This design was run with a modified .lib file in place of the original IHP SG13G2 PDK's. Gate delays, capacitances and power were changed (see the excerpt below), so these are not the results of the original IHP SG13G2. The PDK's .lef, .gds and wire RC files are unchanged.

==> config.mk <==
export PLATFORM = ihp-sg13g2
export DESIGN_NAME = div32_seq
export DESIGN_NICKNAME = d
export VERILOG_FILES = /design/src/rtl/div32_seq.sv
export SDC_FILE = /design/constraint.sdc
export NUM_CORES = 1
export LEC_CHECK = 0
export BUFFER_PORTS_ARGS = -buffer_cell sg13g2_buf_4
export CORE_UTILIZATION = 55
export CTS_BUF_LIST = sg13g2_buf_4 sg13g2_buf_8
export DETAILED_ROUTE_END_ITERATION = 12
export LIB_FILES = /design/modified/sg13g2_stdcell_typ_1p20V_25C.lib
export PLACE_DENSITY_LB_ADDON = 0.05
export SYNTH_ARGS = -nofsm -noshare
export SYNTH_HDL_FRONTEND = slang
export SYNTH_SLANG_ARGS = --single-unit
==> constraint.sdc <==
create_clock -name clk -period 2.9 [get_ports clk]
set_clock_uncertainty 0.1 [all_clocks]
set_input_delay 0.29 -clock clk [delete_from_list [all_inputs] [get_ports clk]]
set_output_delay 0.29 -clock clk [all_outputs]
set_load 0.02 [all_outputs]
==> src/rtl/div32_seq.sv <==
// Iterative radix-2 restoring divider with signed/unsigned mode and a start/busy/done handshake.
// One quotient bit per clock; sign correction and divide-by-zero results are applied in a final FIX cycle.
module div32_seq #(
  parameter int WIDTH   = 32,
  parameter bit DZ_FAST = 1'b1
) (
  input  logic             clk,
  input  logic             rst,
  input  logic             start,
  input  logic             mode,
  input  logic [WIDTH-1:0] a,
  input  logic [WIDTH-1:0] b,
  output logic             busy,
  output logic             done,
  output logic [WIDTH-1:0] quo,
  output logic [WIDTH-1:0] rem
);
  localparam int CW = $clog2(WIDTH + 1);

  typedef enum logic [1:0] {IDLE, CALC, FIX} state_t;
  state_t state, state_nx;

  logic [CW-1:0]    cnt;
  logic [WIDTH-1:0] r_q, q_q, dv, a_raw;
  logic             sign_q, sign_r, dz;

  logic [WIDTH-1:0] a_abs, b_abs;
  logic [WIDTH:0]   shifted, r_nx;
  logic             ge, b_zero, unused_r_msb;

  assign a_abs  = (mode && a[WIDTH-1]) ? (~a + 1'b1) : a;
  assign b_abs  = (mode && b[WIDTH-1]) ? (~b + 1'b1) : b;
  assign b_zero = (b == '0);

  // Partial remainder stays below the divisor, so the restored value always fits WIDTH bits.
  assign shifted      = {r_q, q_q[WIDTH-1]};
  assign ge           = (shifted >= {1'b0, dv});
  assign r_nx         = ge ? (shifted - {1'b0, dv}) : shifted;
  assign unused_r_msb = r_nx[WIDTH];

  always_comb begin
    state_nx = state;
    case (state)
      IDLE: if (start) state_nx = (DZ_FAST && b_zero) ? FIX : CALC;
      CALC: if (cnt == CW'(1)) state_nx = FIX;
      FIX:  state_nx = IDLE;
      default: state_nx = IDLE;
    endcase
  end

  always_ff @(posedge clk or posedge rst) begin
    if (rst) state <= IDLE;
    else     state <= state_nx;
  end

  always_ff @(posedge clk or posedge rst) begin
    if (rst) begin
      cnt    <= '0;
      r_q    <= '0;
      q_q    <= '0;
      dv     <= '0;
      a_raw  <= '0;
      sign_q <= 1'b0;
      sign_r <= 1'b0;
      dz     <= 1'b0;
      busy   <= 1'b0;
      done   <= 1'b0;
      quo    <= '0;
      rem    <= '0;
    end else begin
      done <= 1'b0;
      case (state)
        IDLE: if (start) begin
          r_q    <= '0;
          q_q    <= a_abs;
          dv     <= b_abs;
          a_raw  <= a;
          sign_q <= mode & (a[WIDTH-1] ^ b[WIDTH-1]);
          sign_r <= mode & a[WIDTH-1];
          dz     <= b_zero;
          cnt    <= CW'(WIDTH);
          busy   <= 1'b1;
        end
        CALC: begin
          cnt <= cnt - 1'b1;
          q_q <= {q_q[WIDTH-2:0], ge};
          r_q <= r_nx[WIDTH-1:0];
        end
        FIX: begin
          // Divide-by-zero overrides the core result even when it ran the full length.
          quo  <= dz ? '1    : (sign_q ? (~q_q + 1'b1) : q_q);
          rem  <= dz ? a_raw : (sign_r ? (~r_q + 1'b1) : r_q);
          done <= 1'b1;
          busy <= 1'b0;
        end
        default: ;
      endcase
    end
  end
endmodule

==> ihp-sg13g2_excerpts/config.mk <==
# From ihp-sg13g2/config.mk (excerpt)
# A value set with ?= is a default, which the design's own settings replace.
export DONT_USE_CELLS += \
sg13g2_lgcp_1 \
sg13g2_sighold \
sg13g2_slgcp_1 \
sg13g2_dfrbp_2
export IO_PLACER_V ?= Metal2
export IO_PLACER_H ?= Metal3
export MIN_ROUTING_LAYER    ?= Metal2
export MAX_ROUTING_LAYER    ?= Metal5
==> ihp-sg13g2_excerpts/tech.lef <==
# From ihp-sg13g2/lef/sg13g2_tech.lef (excerpt)
LAYER Metal1
  TYPE ROUTING ;
  DIRECTION HORIZONTAL ;
  PITCH 0.42 ;
  WIDTH 0.16 ;
END Metal1
LAYER Metal2
  TYPE ROUTING ;
  DIRECTION VERTICAL ;
  PITCH 0.48 ;
  WIDTH 0.20 ;
END Metal2
LAYER Metal3
  TYPE ROUTING ;
  DIRECTION HORIZONTAL ;
  PITCH 0.42 ;
  WIDTH 0.20 ;
END Metal3
LAYER Metal4
  TYPE ROUTING ;
  DIRECTION VERTICAL ;
  PITCH 0.48 ;
  WIDTH 0.20 ;
END Metal4
LAYER Metal5
  TYPE ROUTING ;
  DIRECTION HORIZONTAL ;
  PITCH 0.42 ;
  WIDTH 0.20 ;
END Metal5
# From ihp-sg13g2/lef/sg13g2_stdcell.lef (excerpt)
SITE CoreSite
  CLASS CORE ;
  SIZE 0.48 BY 3.78 ;
END CoreSite
==> ihp-sg13g2_excerpts/setRC.tcl <==
# From ihp-sg13g2/setRC.tcl (excerpt)
# kohm/um and pF/um, for estimates until the routed wires are extracted.
set_layer_rc -layer Metal2 -resistance 2.53519E-03 -capacitance 1.69121E-04
set_layer_rc -layer Metal3 -resistance 1.54329E-03 -capacitance 1.82832E-04
set_layer_rc -layer Metal4 -resistance 6.31424E-04 -capacitance 1.66454E-04
set_layer_rc -layer Metal5 -resistance 6.84051E-04 -capacitance 8.57431E-05
set_wire_rc -signal -resistance 2.07259E-03 -capacitance 1.73072E-04
set_wire_rc -clock -resistance 2.48603E-03 -capacitance 1.44812E-04
==> ihp-sg13g2_excerpts/modified/cells.lib <==
/* modified .lib (not the original values) */
/* An excerpt, not the whole library; the values are the modified ones that the flow read. It holds,
   for a selection of cell families, the type with the most instances after synthesis of run 1. It
   also covers part of the worst setup path after layout of run 1. Delay tables are given for some
   arcs of that path, cut to the rows and columns near its slews and loads. Of an arc's conditions,
   only those that set its delay on the path are kept. The other tables are samples, cut to their
   first index points. Everything else is left out. */
/* /design/modified/sg13g2_stdcell_typ_1p20V_25C.lib (modified) */
library (sg13g2_stdcell_typ_1p20V_25C) {
  delay_model : table_lookup;
  capacitive_load_unit (1,pf);
  leakage_power_unit : "1pW";
  time_unit : "1ns";
  voltage_unit : "1V";
  input_threshold_pct_fall : 50;
  input_threshold_pct_rise : 50;
  nom_voltage : 1.2;
  output_threshold_pct_fall : 50;
  output_threshold_pct_rise : 50;
  slew_lower_threshold_pct_fall : 20;
  slew_lower_threshold_pct_rise : 20;
  slew_upper_threshold_pct_fall : 80;
  slew_upper_threshold_pct_rise : 80;
  power_lut_template (POWER_7x7ds1) {
    variable_1 : input_transition_time;
    variable_2 : total_output_net_capacitance;
  }
  lu_table_template (TIMING_DELAY_7x7ds1) {
    variable_1 : input_net_transition;
    variable_2 : total_output_net_capacitance;
  }
  power_lut_template (passive_POWER_7x1ds1) {
    variable_1 : input_transition_time;
  }
  cell (sg13g2_a22oi_1) {
    area : 10.8486;
    cell_leakage_power : 174.97;
    pin (Y) {
      direction : "output";
      function : "!((A1*A2)+(B1*B2))";
      timing () {
        related_pin : "A1";
        timing_sense : negative_unate;
        timing_type : combinational;
        when : "(A2 * B1)";
        cell_fall (TIMING_DELAY_7x7ds1) {
          index_1 ("0.0186, 0.0966");
          index_2 ("0.001, 0.0234, 0.039");
          values ( \
            "0.0284728, 0.0893888, 0.130465", \
            "0.0486952, 0.116294, 0.157636" \
          );
        }
      }
    }
    pin (A1) {
      direction : "input";
      capacitance : 0.0033519;
    }
    pin (A2) {
      direction : "input";
      capacitance : 0.00334335;
    }
    pin (B1) {
      direction : "input";
      capacitance : 0.0032809;
    }
    pin (B2) {
      direction : "input";
      capacitance : 0.00325662;
    }
  }
  cell (sg13g2_and2_1) {
    area : 9.072;
    cell_leakage_power : 111.464;
    pin (X) {
      direction : "output";
      function : "(A*B)";
      timing () {
        related_pin : "A";
        timing_sense : positive_unate;
        timing_type : combinational;
        cell_rise (TIMING_DELAY_7x7ds1) {
          index_1 ("0.0186, 0.0966");
          index_2 ("0.001, 0.0234, 0.039");
          values ( \
            "0.0550269, 0.112118, 0.148392", \
            "0.0817444, 0.139643, 0.175854" \
          );
        }
      }
    }
    pin (A) {
      direction : "input";
      capacitance : 0.00312735;
    }
    pin (B) {
      direction : "input";
      capacitance : 0.00311943;
    }
  }
  cell (sg13g2_buf_1) {
    area : 7.2576;
    cell_leakage_power : 157.753;
    pin (X) {
      direction : "output";
      function : "A";
      timing () {
        related_pin : "A";
        timing_sense : positive_unate;
        timing_type : combinational;
        cell_fall (TIMING_DELAY_7x7ds1) {
          index_1 ("0.0966, 0.174, 0.3294");
          index_2 ("0.0234, 0.039, 0.0648, 0.108");
          values ( \
            "0.116552, 0.14521, 0.19231, 0.271022", \
            "0.13404, 0.162788, 0.210014, 0.288694", \
            "0.159563, 0.188233, 0.235511, 0.314217" \
          );
        }
      }
    }
    pin (A) {
      direction : "input";
      capacitance : 0.00251236;
    }
  }
  cell (sg13g2_dfrbpq_1) {
    area : 48.9888;
    cell_leakage_power : 673.881;
    pin (Q) {
      direction : "output";
      function : "IQ";
      timing () {
        related_pin : "CLK";
        timing_sense : non_unate;
        timing_type : rising_edge;
        cell_rise (TIMING_DELAY_7x7ds1) {
          index_1 ("0.0186, 0.0966, 0.174");
          index_2 ("0.001, 0.0234, 0.039");
          values ( \
            "0.126613, 0.17946, 0.214546", \
            "0.157045, 0.210359, 0.245539", \
            "0.177837, 0.231053, 0.266224" \
          );
        }
      }
    }
    pin (CLK) {
      direction : "input";
      capacitance : 0.00354519;
      internal_power () {
        rise_power (passive_POWER_7x1ds1) {
          index_1 ("0.0186, 0.0966");
          values ( \
            "0.00596527, 0.00575667" \
          );
        }
      }
    }
    pin (D) {
      direction : "input";
      capacitance : 0.00181711;
    }
    pin (RESET_B) {
      direction : "input";
      capacitance : 0.00651092;
    }
    ff (IQ,IQN) {
      clear : "RESET_B'";
      clocked_on : "CLK";
      next_state : "D";
    }
  }
  cell (sg13g2_inv_1) {
    area : 5.4432;
    cell_leakage_power : 57.3329;
    pin (Y) {
      direction : "output";
      function : "!(A)";
      timing () {
        related_pin : "A";
        timing_sense : negative_unate;
        timing_type : combinational;
        cell_rise (TIMING_DELAY_7x7ds1) {
          index_1 ("0.0186, 0.0966, 0.174");
          index_2 ("0.001, 0.0234");
          values ( \
            "0.0125445, 0.0517871", \
            "0.0242984, 0.0777012", \
            "0.0301702, 0.0982283" \
          );
        }
      }
    }
    pin (A) {
      direction : "input";
      capacitance : 0.00335492;
    }
  }
  cell (sg13g2_mux2_1) {
    area : 18.144;
    cell_leakage_power : 246.339;
    pin (X) {
      direction : "output";
      function : "(!S*A0)+(S*A1)";
      timing () {
        related_pin : "A0";
        timing_sense : positive_unate;
        timing_type : combinational;
        cell_rise (TIMING_DELAY_7x7ds1) {
          index_1 ("0.0186, 0.0966");
          index_2 ("0.001, 0.0234");
          values ( \
            "0.0443246, 0.0839456", \
            "0.0642493, 0.104057" \
          );
        }
      }
    }
    pin (A0) {
      direction : "input";
      capacitance : 0.00275274;
    }
    pin (A1) {
      direction : "input";
      capacitance : 0.00285576;
    }
    pin (S) {
      direction : "input";
      capacitance : 0.00499981;
    }
  }
  cell (sg13g2_nand2_1) {
    area : 7.2576;
    cell_leakage_power : 69.0588;
    pin (Y) {
      direction : "output";
      function : "!(A*B)";
    }
    pin (A) {
      direction : "input";
      capacitance : 0.00334768;
    }
    pin (B) {
      direction : "input";
      capacitance : 0.00345462;
    }
  }
  cell (sg13g2_nand2b_1) {
    area : 9.072;
    pin (Y) {
      direction : "output";
      function : "!(!A_N*B)";
      timing () {
        related_pin : "B";
        timing_sense : negative_unate;
        timing_type : combinational;
        cell_fall (TIMING_DELAY_7x7ds1) {
          index_1 ("0.0966, 0.174");
          index_2 ("0.001, 0.0234, 0.039");
          values ( \
            "0.0501587, 0.137732, 0.190935", \
            "0.0618492, 0.163041, 0.218895" \
          );
        }
      }
    }
    pin (A_N) {
      direction : "input";
      capacitance : 0.00260093;
    }
    pin (B) {
      direction : "input";
      capacitance : 0.00350943;
    }
  }
  cell (sg13g2_nor2_1) {
    area : 7.2576;
    cell_leakage_power : 125.214;
    pin (Y) {
      direction : "output";
      function : "!(A+B)";
      timing () {
        related_pin : "A";
        timing_sense : negative_unate;
        timing_type : combinational;
        cell_rise (TIMING_DELAY_7x7ds1) {
          index_1 ("0.0186, 0.0966, 0.174, 0.3294");
          index_2 ("0.001, 0.0234");
          values ( \
            "0.0302025, 0.1245", \
            "0.0472396, 0.146909", \
            "0.056497, 0.166461", \
            "0.0678275, 0.200854" \
          );
        }
      }
    }
    pin (A) {
      direction : "input";
      capacitance : 0.00304068;
    }
    pin (B) {
      direction : "input";
      capacitance : 0.00291906;
    }
  }
  cell (sg13g2_o21ai_1) {
    area : 9.072;
    cell_leakage_power : 214.022;
    pin (Y) {
      direction : "output";
      function : "!((A1+A2)*B1)";
      timing () {
        related_pin : "A2";
        timing_sense : negative_unate;
        timing_type : combinational;
        cell_rise (TIMING_DELAY_7x7ds1) {
          index_1 ("0.0186, 0.0966, 0.174");
          index_2 ("0.001, 0.0234");
          values ( \
            "0.0426932, 0.157946", \
            "0.0641651, 0.183954", \
            "0.0792357, 0.20936" \
          );
        }
      }
      internal_power () {
        related_pin : "B1";
        rise_power (POWER_7x7ds1) {
          index_1 ("0.0186, 0.0966, 0.174");
          index_2 ("0.001, 0.0234, 0.039");
          values ( \
            "0.000914854, 0.00119228, 0.00118816", \
            "0.000832005, 0.00106478, 0.00108583", \
            "0.000912103, 0.000986637, 0.0010603" \
          );
        }
      }
    }
    pin (A1) {
      direction : "input";
      capacitance : 0.00296696;
    }
    pin (A2) {
      direction : "input";
      capacitance : 0.00293973;
    }
    pin (B1) {
      direction : "input";
      capacitance : 0.00282447;
    }
  }
  cell (sg13g2_or2_1) {
    area : 9.072;
    cell_leakage_power : 201.066;
    pin (X) {
      direction : "output";
      function : "(A+B)";
      timing () {
        related_pin : "A";
        timing_sense : positive_unate;
        timing_type : combinational;
        cell_rise (TIMING_DELAY_7x7ds1) {
          index_1 ("0.0186, 0.0966");
          index_2 ("0.001, 0.0234, 0.039");
          values ( \
            "0.0310017, 0.0672876, 0.0911757", \
            "0.0514417, 0.0880154, 0.111933" \
          );
        }
      }
    }
    pin (A) {
      direction : "input";
      capacitance : 0.00286375;
    }
    pin (B) {
      direction : "input";
      capacitance : 0.00266466;
    }
  }
  cell (sg13g2_xnor2_1) {
    area : 14.5152;
    cell_leakage_power : 262.935;
    pin (Y) {
      direction : "output";
      function : "!(A^B)";
      timing () {
        related_pin : "B";
        timing_sense : non_unate;
        timing_type : combinational;
        cell_fall (TIMING_DELAY_7x7ds1) {
          index_1 ("0.0186, 0.0966");
          index_2 ("0.001, 0.0234");
          values ( \
            "0.0312895, 0.102785", \
            "0.0506479, 0.130175" \
          );
        }
      }
      internal_power () {
        related_pin : "B";
        rise_power (POWER_7x7ds1) {
          index_1 ("0.0186, 0.0966, 0.174");
          index_2 ("0.001, 0.0234, 0.039");
          values ( \
            "0.0070001, 0.00697101, 0.00681219", \
            "0.00670337, 0.00684211, 0.00680839", \
            "0.00670828, 0.00685437, 0.00680598" \
          );
        }
      }
    }
    pin (A) {
      direction : "input";
      capacitance : 0.00725211;
    }
    pin (B) {
      direction : "input";
      capacitance : 0.00656392;
    }
  }
}
# results with the modified .lib
-- Word level (Yosys, flattened, before mapping)
Index checks and enable logic that the tools add are counted.
- output and inout port bits: 66
- bits of input ports: 68
- word-level logic and storage cells: 62
- bits in registers: 205
- reduce and logical (&&, ||, !) cells: 10
- multiplexer cells: 20
- equal/unequal tests: 5
- order comparisons: 1
- add/subtract/negate cells: 6
- bitwise logic cells: 7
- operators by type and width (cell ; number):
    2-to-1 mux 32 bit ; 9
    adder 32 x 1 -> 32 bit (second input constant) ; 4
    inverter 32 bit ; 4
    one-hot mux 32 bit (2 select lines) ; 2
    >= comparator 33 x 32 -> 1 bit ; 1
    zero test 32 bit ; 1
    subtractor 32 bit ; 1
    one-hot mux 6 bit (2 select lines) ; 1
    AND reduction 2 bit ; 4
    equality test 6 x 1 -> 1 bit (second input constant) ; 1
    2-to-1 mux 2 bit ; 3
    2-to-1 mux 6 bit ; 1
    subtractor 6 x 1 -> 6 bit (second input constant) ; 1
    inequality test 2 bit (second input constant) ; 2
    one-hot mux 2 bit (2 select lines) ; 1
    nonzero test 2 bit ; 2
    AND 1 bit ; 2
    equality test 2 x 1 -> 1 bit (second input constant) ; 1
    equality test 2 bit (second input constant) ; 1
    logical AND 1 bit ; 2
    zero test 2 bit ; 1
    2-to-1 mux 1 bit ; 2
    one-hot mux 1 bit (2 select lines) ; 1
    bitwise XOR 1 bit ; 1

-- Logic depth before layout (Yosys ltp)
Gate-level depths: netlist of run 1.
- word-level depth: 5
- depth in mapped cells: 17
- depth with buffers taken out: 14

-- Worst setup path before layout of run 1
No wires, ideal clock.
- path kind: input to register
- from: input a[0]
- to: register q_q[30]
- path slack: 990 ps
- required time: 2707 ps
- buffers on the path: 0
- cell stages on the path: 14
- arrival: 1718 ps
- setup time: 93 ps
- cells stage by stage: nor4_2 -> and4_2 -> nand3b_1 -> nor4_2 -> nand4_1 -> or4_1 -> or3_2 -> nor4_2 -> nand3_1 -> nor2_2 -> a21oi_2 -> xnor2_1 -> a221oi_1 -> a21o_1
- word-level cells in the longest chain between the ends: 5
- ends and longest elaborated chain (element ; RTL line ; text):
    start: declaration ; 11 ; input logic [WIDTH-1:0] a,
    inverter 32 bit ; 31 ; assign a_abs = (mode && a[WIDTH-1]) ? (~a + 1'b1) : a;
    adder 32 x 1 -> 32 bit ; 31 ;
    2-to-1 mux 32 bit ; 31 ;
    2-to-1 mux 32 bit ; 73 ; IDLE: if (start) begin
    one-hot mux 32 bit (2 select lines) ; 72 ; case (state)
    end signal: assignment ; 75 ; q_q <= a_abs;
    end signal: assignment ; 86 ; q_q <= {q_q[WIDTH-2:0], ge};
    end: declaration ; 24 ; logic [WIDTH-1:0] r_q, q_q, dv, a_raw;
No other way between the ends. The select of a mux whose other input is x is not followed.
A chain may end at the register's enable or synchronous reset.

-- Worst setup path after layout of run 1
- from: register r_q[0]
- to: register r_q[2]
- word-level cells in the longest chain between the ends: 3
- elaborated cells between the ends (all ways): 4
- those cells by class: 1 x add/sub; 1 x order compare; 2 x mux
- ends and longest elaborated chain (element ; RTL line ; text):
    start: declaration ; 24 ;
    start signal: assignment ; 87 ; r_q <= r_nx[WIDTH-1:0];
    subtractor 32 bit or >= comparator 33 x 32 -> 1 bit (tied branches) ; 38, 37 ;
    2-to-1 mux 32 bit * ; 38 ; assign r_nx = ge ? (shifted - {1'b0, dv}) : shifted;
    one-hot mux 32 bit (2 select lines) * ; 72 ;
Every way passes the cells marked *; elsewhere a longest branch is shown, timed or not.

-- Use of the excerpt's cells after synthesis of run 1
- instances and area (library cell ; number ; area of all instances (sq um)):
    dfrbpq_1 ; 205 ; 10042.7
    o21ai_1 ; 182 ; 1651.1
    nand2_1 ; 175 ; 1270.1
    inv_1 ; 114 ; 620.5
    xnor2_1 ; 108 ; 1567.6
    buf_1 ; 106 ; 769.3
    nor2_1 ; 104 ; 754.8
    a22oi_1 ; 82 ; 889.6
    nand2b_1 ; 44 ; 399.2
    mux2_1 ; 27 ; 489.9
    and2_1 ; 19 ; 172.4
    or2_1 ; 15 ; 136.1
    other types (27) ; 360 ; 4091.5
    total ; 1541 ; 22854.7

-- Cell delays on the worst setup path of the routed design of run 1
Extracted parasitics: loads include the wires, and delays are computed at the effective capacitance, not at the whole load.
- path kind: register to register
- clock arrival at the launching flip-flop: 0.2206 ns
- arcs (library cell ; arc ; transitions ; wire delay to the input (ns) ; input transition (ns) ; fanout ; load (pF) ; cell delay (ns)):
    dfrbpq_1 ; CLK to Q ; rise to rise ; 0.0000 ; 0.0286 ; 4 ; 0.0202 ; 0.1758
    buf_1 ; A to X ; rise to rise ; 0.0002 ; 0.0725 ; 6 ; 0.0309 ; 0.1308
    nand2b_1 ; B to Y ; rise to fall ; 0.0003 ; 0.1081 ; 2 ; 0.0078 ; 0.0789
    a221oi_1 ; B1 to Y ; fall to rise ; 0.0001 ; 0.0530 ; 3 ; 0.0135 ; 0.1408
    a21oi_1 ; A2 to Y ; rise to fall ; 0.0001 ; 0.1460 ; 3 ; 0.0116 ; 0.0878
    nor3_1 ; C to Y ; fall to rise ; 0.0001 ; 0.0632 ; 3 ; 0.0127 ; 0.1263
    o21ai_1 ; A2 to Y ; rise to fall ; 0.0001 ; 0.1382 ; 2 ; 0.0090 ; 0.0804
    a21o_1 ; A2 to X ; fall to fall ; 0.0000 ; 0.0572 ; 1 ; 0.0059 ; 0.0832
    a21oi_1 ; A2 to Y ; fall to rise ; 0.0000 ; 0.0223 ; 4 ; 0.0242 ; 0.1230
    a21o_1 ; A1 to X ; rise to rise ; 0.0006 ; 0.1406 ; 1 ; 0.0036 ; 0.0892
    a21o_1 ; B1 to X ; rise to rise ; 0.0000 ; 0.0211 ; 4 ; 0.0169 ; 0.0646
    a22oi_1 ; A1 to Y ; rise to fall ; 0.0002 ; 0.0516 ; 8 ; 0.0349 ; 0.1310
    nand2b_1 ; A_N to Y ; fall to fall ; 0.0002 ; 0.1386 ; 8 ; 0.0312 ; 0.1922
    buf_1 ; A to X ; fall to fall ; 0.0003 ; 0.1529 ; 8 ; 0.0460 ; 0.1701
    nor2_1 ; A to Y ; fall to rise ; 0.0015 ; 0.1213 ; 1 ; 0.0073 ; 0.0790
    xnor2_1 ; B to Y ; rise to fall ; 0.0000 ; 0.0609 ; 1 ; 0.0070 ; 0.0621
    o21ai_1 ; A2 to Y ; fall to rise ; 0.0001 ; 0.0521 ; 1 ; 0.0062 ; 0.0792
- arrival: 2.1191 ns
- required time: 2.9156 ns
- path slack: 0.7964 ns

# results with the modified .lib
==> metrics.md, run 1 <==
| Metric | Value |
|---|---|
| Status | complete, no violations |
| Largest net degree at the start of global routing | 9 |
| Post-synthesis sequential area ratio | a little over two fifths |
| Antenna-violating nets left | 0 |
| Metal3 wire len | about 20,000 µm |
| Multiplexer share of the synthesized area | 2.23% |
| Critical path arrival | 2.12 ns |
| Drc violations | 0 |
| Fmax | between 400 and 500 MHz |
| Wire length on Metal2 | 22,400 µm |
| Actual slew at the worst max-slew pin | between 0.4 and 0.5 ns |
| Clock latency on the worst-skew pair | around 0.23 ns |
| CTS buffer count | 31 |
| Via-to-Cell Ratio | just over 6 |
| Worst-case clock buffer depth | 3 |
| # resized after CTS | 0 |
| CTS root buf | buf_8 |
| WL/cell | ~25 µm |
| Max-slew violations | 0 |
| CP endpoint kind | flop |
| Vias in the first global route | 11,000 |
| # setup viols final | 0 |
| CP Data Required Time | 2.92 ns |
| DIE HEIGHT | 239 µm |
| Max-fanout violation count | 0 |
| Antenna Cells | 0 |
| Most common cell after layout, fill and taps aside | dfrbpq_1 |
| Worst VDD drop | between 15 and 20 mV |
| Leakage | 1160 nW |
| Hpwl dp | approximately 35,000 µm |
| Highest-count cells in the layout ignoring fill and taps | 205 x dfrbpq_1, 182 x o21ai_1, 175 x nand2_1 |
| Crit path max fanout | 8 |
| H-tree depth | 2 |
| Clock Pin Slew Worst Setup and Hold Paths | ~0.030 ns |
| CTS tree | done |
| Final Hold Vio Count | 0 |
| Yosys cell types | 39 |
| Drt first-iter violations | 605 |
| CTS Hold Bufs | 0 |
| Synthesis-to-layout area growth | 12.4% |
| Hold Crit Class | in -> reg |
| Tmin final | ~2.1 ns |
| Global-route wire length before repair | ~70,000 µm |
| Setup CP Type | reg -> reg |
| DR WL Metal4 | ~960 µm |
| Mapped Cells | around 1,500 |
| Period utilization | approximately 73% |
| Initial antenna violation count | 0 |
| Chip Width | between 200 and 250 µm |
| Well Taps | 0 |
| Simple-Gate Fraction of Synth Area | between 20% and 30% |
| Worst hold start | b[0] |
| Post-CTS setup buffer count | 0 |
| Post-synthesis compound-gate area fraction | between 10% and 20% |
| Critical Path Source | r_q[0]$_DFFE_PP0P_ |
| Cell Rows | 53 |
| Synthesized area | about 0.023 mm² |
| Nets | about 1,800 |
| Total power | about 10 mW |
| Yosys top cell by area | dfrbpq_1 |
| DP Worst Slack | approximately 0.7 ns |
| CP startpoint kind | flop |
| Main synth FF type | dfrbpq_1 |
| Final wirelength | roughly 43,000 µm |
| Worst slew margin | approximately 84% |
| Core area | approximately 0.04 mm² |
| RR Startpoint | r_q[0]$_DFFE_PP0P_ |
| Total number of vias | 10,700 |
| Cell area power density | a little under 400 mW/mm² |
| Syn_nets | approximately 1,600 |
| Final setup margin | approximately 0.80 ns |
| Routability congestion estimate | between 0.5 and 0.6 |
| XOR/XNOR Fraction of Synth Area | 11.4% |
| Starting Density | a little under three fifths |
| Setup TNS Final | 0 ns |
| # IOs | around 130 |
| Largest cells by area after synthesis | dfrbpq_1 44%, o21ai_1 7.2%, xnor2_1 6.9%, nand2_1 5.6%, xor2_1 4.5% |
| CTS Sinks | between 200 and 250 |
| RSZ-0062 raised after global routing | no |
| GRT overflow | 0 |
| Layout cell share with drive strength beyond 1 | a little over a tenth |
| Max-Cap Viols | 0 |
| Largest family of logic cells by synthesized area | simple AND/OR/NAND/NOR gates |
| Finished Core Util | between 60% and 70% |
| Die area | ~0.057 mm² |
| Warnings, synthesis | 1 |
| Yosys reg bits | around 200 |
| Post-synth top area share | between 40% and 50% |
| GR Util All Layers | approximately 10% |
| Synth Area per Inst | about 15 µm² |
| TritonRoute pass-1 iters | 5 |
| Buffers on Ports | ~130 |
[final cells by class]
type	count	area (µm²)
sequential	205	10000
fill	2178	15100
timing repair buffer	273	2950
inverter	114	622
clock buffer	34	802
multi-input combinational	1105	11300
[synthesized netlist by cell type (2+ instances only)]
master and number:
xor2_1 71, nor4_2 6, a221oi_1 7, nor2b_1 48
nor4_1 13, a22oi_1 82, nor3_1 43, or4_1 7
nand2b_1 44, xnor2_1 108, or2_1 15, o21ai_1 182
nand2_1 175, buf_4 4, nor2_1 104, nand4_1 15
and4_1 4, mux2_1 27, dfrbpq_1 205, buf_1 106
and2_1 19, nand3_1 24, nor3_2 2, a21o_1 9
buf_2 5, a21oi_1 69, nand3b_1 17, inv_1 114
or3_1 6
[layer usage]
| metal | part of all wire [%] | GRT usage, % | vias to the layer above |
|---|---|---|---|
| Metal5 | 0 | 0 | - |
| Metal4 | 2.2 | 0.0689 | 0 |
| Metal3 | 46 | 16.6 | 158 |
| Metal2 | 52 | 24.4 | 4868 |
| Metal1 | - | - | 5681 |
[where the power goes]
part           switching (mW)  internal, mW  total, mW
logic                    3.09          1.87       4.96
registers               0.806          3.04       3.85
clock network           0.793         0.546       1.34
[cell families after synthesis]
| group | count (synthesis) |
|---|---|
| mux | 28 |
| simple gates | 548 |
| buf+inv | 231 |
| compound gates | 350 |
| xor+xnor | 179 |
| flops | 205 |
[through the flow]
stage	hold WS (ns)	std cells	area (µm²)
2_1_floorplan	0.107	1541	22900
3_3_place_gp	0.115	1697	24900
3_5_place_dp	0.118	1697	24900
4_1_cts	0.0824	1731	25700
5_1_grt	0.0820	1731	25700
6_report	0.104	1731	25700
[final timing paths]
| check | slack (ns) | to | cells past startpoint |
|---|---|---|---|
| hold / removal | 0.10 | dv[0]$_DFFE_PP0P_ | 3 |
| hold reg to reg | 0.12 | quo[24]$_DFFE_PP0P_ | 2 |
| setup reg to reg | 0.80 | r_q[2]$_DFFE_PP0P_ | 16 |
| max in group asynchronous | 1.72 | r_q[5]$_DFFE_PP0P_ | 6 |
| setup / recovery | 0.80 | r_q[2]$_DFFE_PP0P_ | 16 |
| min in group asynchronous | 0.17 | quo[22]$_DFFE_PP0P_ | 2 |
[sequential cells by signal (all words and copies together) (netlist names)]
| signal | flops |
|---|---|
| done | 1 |
| quo | 32 |
| rem | 32 |
| a_raw | 32 |
| sign_r | 1 |
| cnt | 6 |
| state | 2 |
| dz | 1 |
| dv | 32 |
| sign_q | 1 |
| busy | 1 |
| q_q | 32 |
| r_q | 32 |
[worst max-delay path, stage by stage, from the launching register on]
cell,delay (ns)
dfrbpq_1,0.18
buf_1,0.13
nand2b_1,0.08
a221oi_1,0.14
a21oi_1,0.09
nor3_1,0.13
o21ai_1,0.08
a21o_1,0.08
a21oi_1,0.12
a21o_1,0.09
a21o_1,0.06
a22oi_1,0.13
nand2b_1,0.19
buf_1,0.17
nor2_1,0.08
xnor2_1,0.06
o21ai_1,0.08
No activity file was read; power rests on OpenSTA's default activity.
==> run 2: changes to the inputs <==
- clock period: 2.9 -> 2.1 ns (I/O delays scaled with it)
# results with the modified .lib
==> run 2 against run 1 <==
Power up 39%; via count down 0.30%; worst hold slack worse by 0.080 ns; clock-buffer cell count unchanged; non-clock buffer count up 15; cell area up 0.54%; critical endpoint is now quo[31]$_DFFE_PP0P_.
==> metrics.md, run 2 (synthesized netlist as in run 1, its figures left out) <==
| Metric | Value |
|---|---|
| Core area | 0.0408 mm² (unchanged) |
| Clock Pin Slew Worst Setup and Hold Paths | 0.03 ns (about the same) |
| Antenna Cells | 0 (unchanged) |
| CP endpoint kind | flop |
| Finished Core Util | 63.4% (+0.34 points) |
| Setup CP Type | reg -> reg |
| Status | complete, no violations |
| Die area | 0.0571 mm² (unchanged) |
| Clock latency on the worst-skew pair | 0.23 ns (about the same) |
| CTS root buf | buf_8 |
| Wire length on Metal2 | 23,400 µm (+4.5%) |
| Fmax | 523 MHz (+9.9%) |
| TritonRoute pass-1 iters | 5 (unchanged) |
| # IOs | 134 (unchanged) |
| Cell area power density | 545 mW/mm² (+38%) |
| CP delay by family, top | simple AND/OR/NAND/NOR gates |
| Metal3 wire len | 19,700 µm (-1.0%) |
| Drt first-iter violations | 593 (-2.0%) |
| Max-slew violations | 0 (unchanged) |
| Total number of vias | 10,700 (-0.30%) |
| Synthesis-to-layout area growth | 13.0% |
| Buffers on Ports | 133 (unchanged) |
| Drc violations | 0 (unchanged) |
| # setup viols final | 0 (unchanged) |
| Vias in the first global route | 10,800 (-2.0%) |
| Final Hold Vio Count | 0 (unchanged) |
| WL/cell | 25.1 µm (+0.42%) |
| Largest net degree at the start of global routing | 9 (unchanged) |
| Max-fanout violation count | 0 (unchanged) |
| Worst stage delay on the critical path | 0.20 ns (about the same) |
| Worst slew margin | 83.4% (-0.47 points) |
| CP startpoint kind | flop |
| Most common cell after layout, fill and taps aside | dfrbpq_1 |
| Leakage | 1160 nW (-0.26%) |
| Hold Crit Class | in -> reg |
| DR WL Metal4 | 695 µm (-28%) |
| Nets | 1,813 (+0.83%) |
| CTS tree | done |
| Post-CTS setup buffer count | 0 (unchanged) |
| CP bufs+invs | 0 (-2) |
| Max-Cap Viols | 0 (unchanged) |
| Starting Density | 56.1% (unchanged) |
| CTS Sinks | 205 (unchanged) |
| Hpwl dp | 35,500 µm (+1.6%) |
| CTS buffer count | 31 (unchanged) |
| Routability congestion estimate | 0.505 (-0.22%) |
| Cell Rows | 53 (unchanged) |
| Critical path arrival | 1.94 ns (-0.18 ns) |
| Chip Width | 239 µm (unchanged) |
| DIE HEIGHT | 239 µm (unchanged) |
| GRT overflow | 0 (unchanged) |
| Via-to-Cell Ratio | 6.11 (-1.2%) |
| Period utilization | 91.1% (+19 points) |
| GR Util All Layers | 10.1% (+0.045 points) |
| Worst-case clock buffer depth | 3 (unchanged) |
| Actual slew at the worst max-slew pin | 0.416 ns (+0.0117 ns) |
| Initial antenna violation count | 0 (unchanged) |
| Well Taps | 0 (unchanged) |
| Fillers | 2,164 (-0.64%) |
| Worst VDD drop | 17.8 mV (-5.1%) |
| H-tree depth | 2 (unchanged) |
| Worst path cell trace | nor4_2 > and4_1 > nand3_1 > nor4_2 > and4_1 > nand2_1 > or2_1 > nor3_1 > nand2b_1 > or2_1 > or3_1 > o21ai_1 > xor2_1 > a22oi_1 |
| CP Data Required Time | 2.13 ns (-0.79 ns) |
| CP max-delay cell | and4_1 |
| Antenna-violating nets left | 0 (unchanged) |
| Layout cell share with drive strength beyond 1 | 10.9% (+0.25 points) |
| Setup TNS Final | 0 ns (unchanged) |
| Tmin final | 1.91 ns (-0.190 ns) |
| Global-route wire length before repair | 69,900 µm (-0.15%) |
| RSZ-0062 raised after global routing | no |
| Crit path max fanout | 7 (-1) |
| Highest-count cells in the layout ignoring fill and taps | 205 x dfrbpq_1, 182 x o21ai_1, 175 x nand2_1 |
| Final wirelength | 43,800 µm (+1.3%) |
[run 2: path summary, 6_finish.rpt]
kind / start / end / slack [ns] / depth (start not counted)
max in group asynchronous: rst / dv[23]$_DFFE_PP0P_ / 1.16 / 5
max: q_q[0]$_DFFE_PP0P_ / quo[31]$_DFFE_PP0P_ / 0.19 / 14
max reg2reg: q_q[0]$_DFFE_PP0P_ / quo[31]$_DFFE_PP0P_ / 0.19 / 14
min reg2reg: quo[3]$_DFFE_PP0P_ / quo[3]$_DFFE_PP0P_ / 0.12 / 2
min: b[0] / dv[0]$_DFFE_PP0P_ / 0.02 / 3
min in group asynchronous: rst / q_q[22]$_DFFE_PP0P_ / 0.24 / 3
[run 2: per-layer routing]
layer   track usage, %  part of all wire [%]
Metal2            24.9                    53
Metal3            16.4                    45
Metal4               0                   1.6
Metal5               0                 0.025
[run 2: worst reg2reg max path: stages (launching register included)]
cell and delay, ns:
dfrbpq_1 0.19, nor4_2 0.15, and4_1 0.18, nand3_1 0.17
nor4_2 0.15, and4_1 0.20, nand2_1 0.08, or2_1 0.07
nor3_1 0.09, nand2b_1 0.08, or2_1 0.07, or3_1 0.08
o21ai_1 0.08, xor2_1 0.09, a22oi_1 0.04
[run 2: metrics by stage]
stage                     hold slack, ns  instances  power (mW)  setup slack, ns  area [µm²]
after floorplan                    0.107       1541        10.1            0.270       22900
after global placement             0.116       1712        12.1           0.0864       25000
after detailed placement           0.118       1712        12.2           0.0415       25000
after CTS                        0.00624       1746        14.1           0.0915       25800
after global routing             0.00186       1746        15.3           0.0338       25800
final                             0.0245       1746        14.1            0.186       25800
[run 2: what timing repair did]
| item | CTS | global route |
|---|---|---|
| resized for setup | 0 | 2 |
| endpoints found under the setup margin | 0 | 2 |
| hold buffers | 0 | 0 |
[run 2: cell type report]
| cell class | instances | area (µm²) | share of cell area (%) |
|---|---|---|---|
| Clock buffer | 34 | 802 | 3.10 |
| Sequential cell | 205 | 10000 | 38.9 |
| Multi-Input combinational cell | 1105 | 11300 | 43.8 |
| Timing Repair Buffer | 288 | 3060 | 11.9 |
| Inverter | 114 | 622 | 2.41 |
[run 2: power breakdown]
part / total [mW] / internal [mW] / switching [mW]
clock network: 1.85 / 0.754 / 1.09
logic: 6.94 / 2.62 / 4.32
registers: 5.30 / 4.20 / 1.10
total: 14.1 / 7.57 / 6.51
==> run 3: changes to the inputs <==
- CORE_ASPECT_RATIO: unset -> 1.2
# results with the modified .lib
==> run 3 against run 2 <==
Cell area is 0.13% higher; worst hold slack better by 0.0026 ns; non-clock buffer count is 7 higher; clock power hardly changed; wire length is 0.18% higher; die area is 0.11% higher; register-to-register slack worse by 0.03 ns; combinational power hardly changed; first-iteration DRC count is 22% lower; critical endpoint is now r_q[28]$_DFFE_PP0P_.
==> metrics.md, run 3 (synthesized netlist as in run 1, its figures left out) <==
| Metric | Value |
|---|---|
| Status | complete, no violations |
| Worst hold start | a[3] |
| CTS Hold Bufs | 0 (unchanged) |
| Fillers | 2,135 (-1.3%) |
| Initial antenna violation count | 0 (unchanged) |
| Period utilization | 92.5% (+1.4 points) |
| CP startpoint kind | flop |
| Actual slew at the worst max-slew pin | 0.433 ns (+0.0169 ns) |
| CTS buffer count | 31 (unchanged) |
| Antenna-violating nets left | 0 (unchanged) |
| Layout cell share with drive strength beyond 1 | 10.7% (-0.21 points) |
| TritonRoute pass-1 iters | 4 (-1) |
| RSZ-0062 raised after global routing | no |
| Cell Rows | 58 (+9.4%) |
| CP max-delay cell | dfrbpq_1 |
| CP endpoint kind | flop |
| Largest net degree at the start of global routing | 9 (unchanged) |
| Worst-case clock buffer depth | 3 (unchanged) |
| Die area | 0.0571 mm² (+0.11%) |
| Final Hold Vio Count | 0 (unchanged) |
| Hold Slack | 0.0271 ns (+0.00257 ns) |
| Metal3 wire len | 18,800 µm (-4.5%) |
| Leakage | 1160 nW (about the same) |
| Fmax | 515 MHz (-1.5%) |
| Starting Density | 56.1% (+0.065 points) |
| Worst hold stages | 2 (-1) |
| R2R depth | 14 (unchanged) |
| Max-slew violations | 0 (unchanged) |
| Hpwl dp | 35,800 µm (+0.63%) |
| CTS tree | done |
| Tmin final | 1.94 ns (+0.0287 ns) |
| Reg-to-Reg End | r_q[28]$_DFFE_PP0P_ |
| # resized after CTS | 0 (unchanged) |
| Synthesis-to-layout area growth | 13.2% |
| Worst reg-to-reg setup slack | 0.16 ns (-0.03 ns) |
| H-tree depth | 2 (unchanged) |
| Total number of vias | 10,700 (-0.16%) |
| Wire length on Metal2 | 24,100 µm (+2.9%) |
| CP delay by family, top | compound AO/OA/AOI/OAI gates |
| Clock latency on the worst-skew pair | 0.23 ns (about the same) |
| Highest-count cells in the layout ignoring fill and taps | 205 x dfrbpq_1, 182 x o21ai_1, 175 x nand2_1 |
| Drc violations | 0 (unchanged) |
| # setup viols final | 0 (unchanged) |
| DIE HEIGHT | 258 µm (+8.1%) |
| GRT overflow | 0 (unchanged) |
| Most common cell after layout, fill and taps aside | dfrbpq_1 |
| Setup TNS Final | 0 ns (unchanged) |
| Antenna Cells | 0 (unchanged) |
| Max-Cap Viols | 0 (unchanged) |
| Max-fanout violation count | 0 (unchanged) |
| Global-route wire length before repair | 69,200 µm (-0.96%) |
| Critical path arrival | 1.96 ns (+0.02 ns) |
| CP bufs+invs | 1 (+1) |
| CTS Sinks | 205 (unchanged) |
| CTS root buf | buf_8 |
| Routability congestion estimate | 0.502 (-0.57%) |
| Clock Pin Slew Worst Setup and Hold Paths | 0.03 ns (about the same) |
| Worst stage delay on the critical path | 0.22 ns (+0.02 ns) |
| Post-CTS setup buffer count | 0 (unchanged) |
| Post-route insts no fill | 1,753 (+0.40%) |
| Placed insts | 1,719 (+0.41%) |
| Worst VDD drop | 10.7 mV (-40%) |
| WL/cell | 25.1 µm (-0.22%) |
| Buffers on Ports | 133 (unchanged) |
| Setup CP Type | reg -> reg |
| Hold Crit Class | in -> reg |
| Nets | 1,820 (+0.39%) |
| GR Util All Layers | 10.1% (+0.029 points) |
| Chip Width | 221 µm (-7.4%) |
| Worst path cell trace | inv_1 > a221oi_1 > a21oi_1 > nor3_1 > o21ai_1 > a21o_1 > a21oi_1 > a221oi_1 > o21ai_1 > nand4_1 > and4_1 > xnor2_1 > nand3_1 > nand4_1 |
| CP Data Required Time | 2.12 ns (about the same) |
| Crit path max fanout | 7 (unchanged) |
| Final wirelength | 43,900 µm (+0.18%) |
| Worst slew margin | 82.7% (-0.67 points) |
| Cell area power density | 543 mW/mm² (-0.33%) |
| Core area | 0.0407 mm² (-0.12%) |
| # IOs | 134 (unchanged) |
| Drt first-iter violations | 461 (-22%) |
| Via-to-Cell Ratio | 6.08 (-0.56%) |
| DR WL Metal4 | 992 µm (+43%) |
| RR Startpoint | r_q[1]$_DFFE_PP0P_ |
| Well Taps | 0 (unchanged) |
| Hold EP | a_raw[3]$_DFFE_PP0P_ |
| Vias in the first global route | 10,700 (-0.66%) |
[run 3: cell count changes in the layout (fill, tap and decap cells not counted)]
| cell | delta |
|---|---|
| buf_4 | +1 |
| buf_1 | +8 |
| nor4_2 | -2 |
| nor4_1 | +2 |
| buf_2 | -2 |
[run 3: worst max-delay path by stage]
stage / cells past startpoint / endpoint / slack [ns] / start
floorplan: 14 / q_q[30]$_DFFE_PP0P_ / 0.27 / a[0]
detailed placement: 15 / state[1]$_DFFE_PP0P_ / 0.07 / b[0]
CTS: 14 / quo[31]$_DFFE_PP0P_ / 0.17 / q_q[1]$_DFFE_PP0P_
finish: 14 / r_q[28]$_DFFE_PP0P_ / 0.16 / r_q[1]$_DFFE_PP0P_
global route: 14 / r_q[28]$_DFFE_PP0P_ / 0.02 / r_q[1]$_DFFE_PP0P_
global placement: 15 / state[1]$_DFFE_PP0P_ / 0.12 / b[0]
[run 3: through the flow]
stage / setup slack (ns) / power [mW] / utilization (%) / instance area, µm²
2_1_floorplan: 0.270 / 10.1 / - / 22900
3_3_place_gp: 0.115 / 12.1 / 61.6 / 25100
3_5_place_dp: 0.0692 / 12.2 / 61.6 / 25100
4_1_cts: 0.165 / 14.1 / 63.5 / 25900
5_1_grt: 0.0177 / 15.3 / 63.5 / 25900
6_report: 0.158 / 14.1 / 63.5 / 25900
[run 3: area by class of cell]
cell class                 count  area [µm²]  share of cell area, %
clock buffer                  34         802                   3.10
inverter                     114         622                   2.41
multi-input combinational   1105       11300                   43.6
sequential                   205       10000                   38.8
timing repair buffer         295        3120                   12.1
[run 3: where the power goes]
group | internal (mW) | total, mW | switching (mW)
Combinational | 2.63 | 6.95 | 4.32
Clock | 0.754 | 1.85 | 1.09
Sequential | 4.20 | 5.26 | 1.06
[run 3: metal layers]
metal   part of all wire, %  vias up  track usage [%]
Metal2                   55     4751             25.9
Metal5                    0        -                0
Metal4                  2.3        0           0.0538
Metal1                    -     5738                -
Metal3                   43      169             15.6
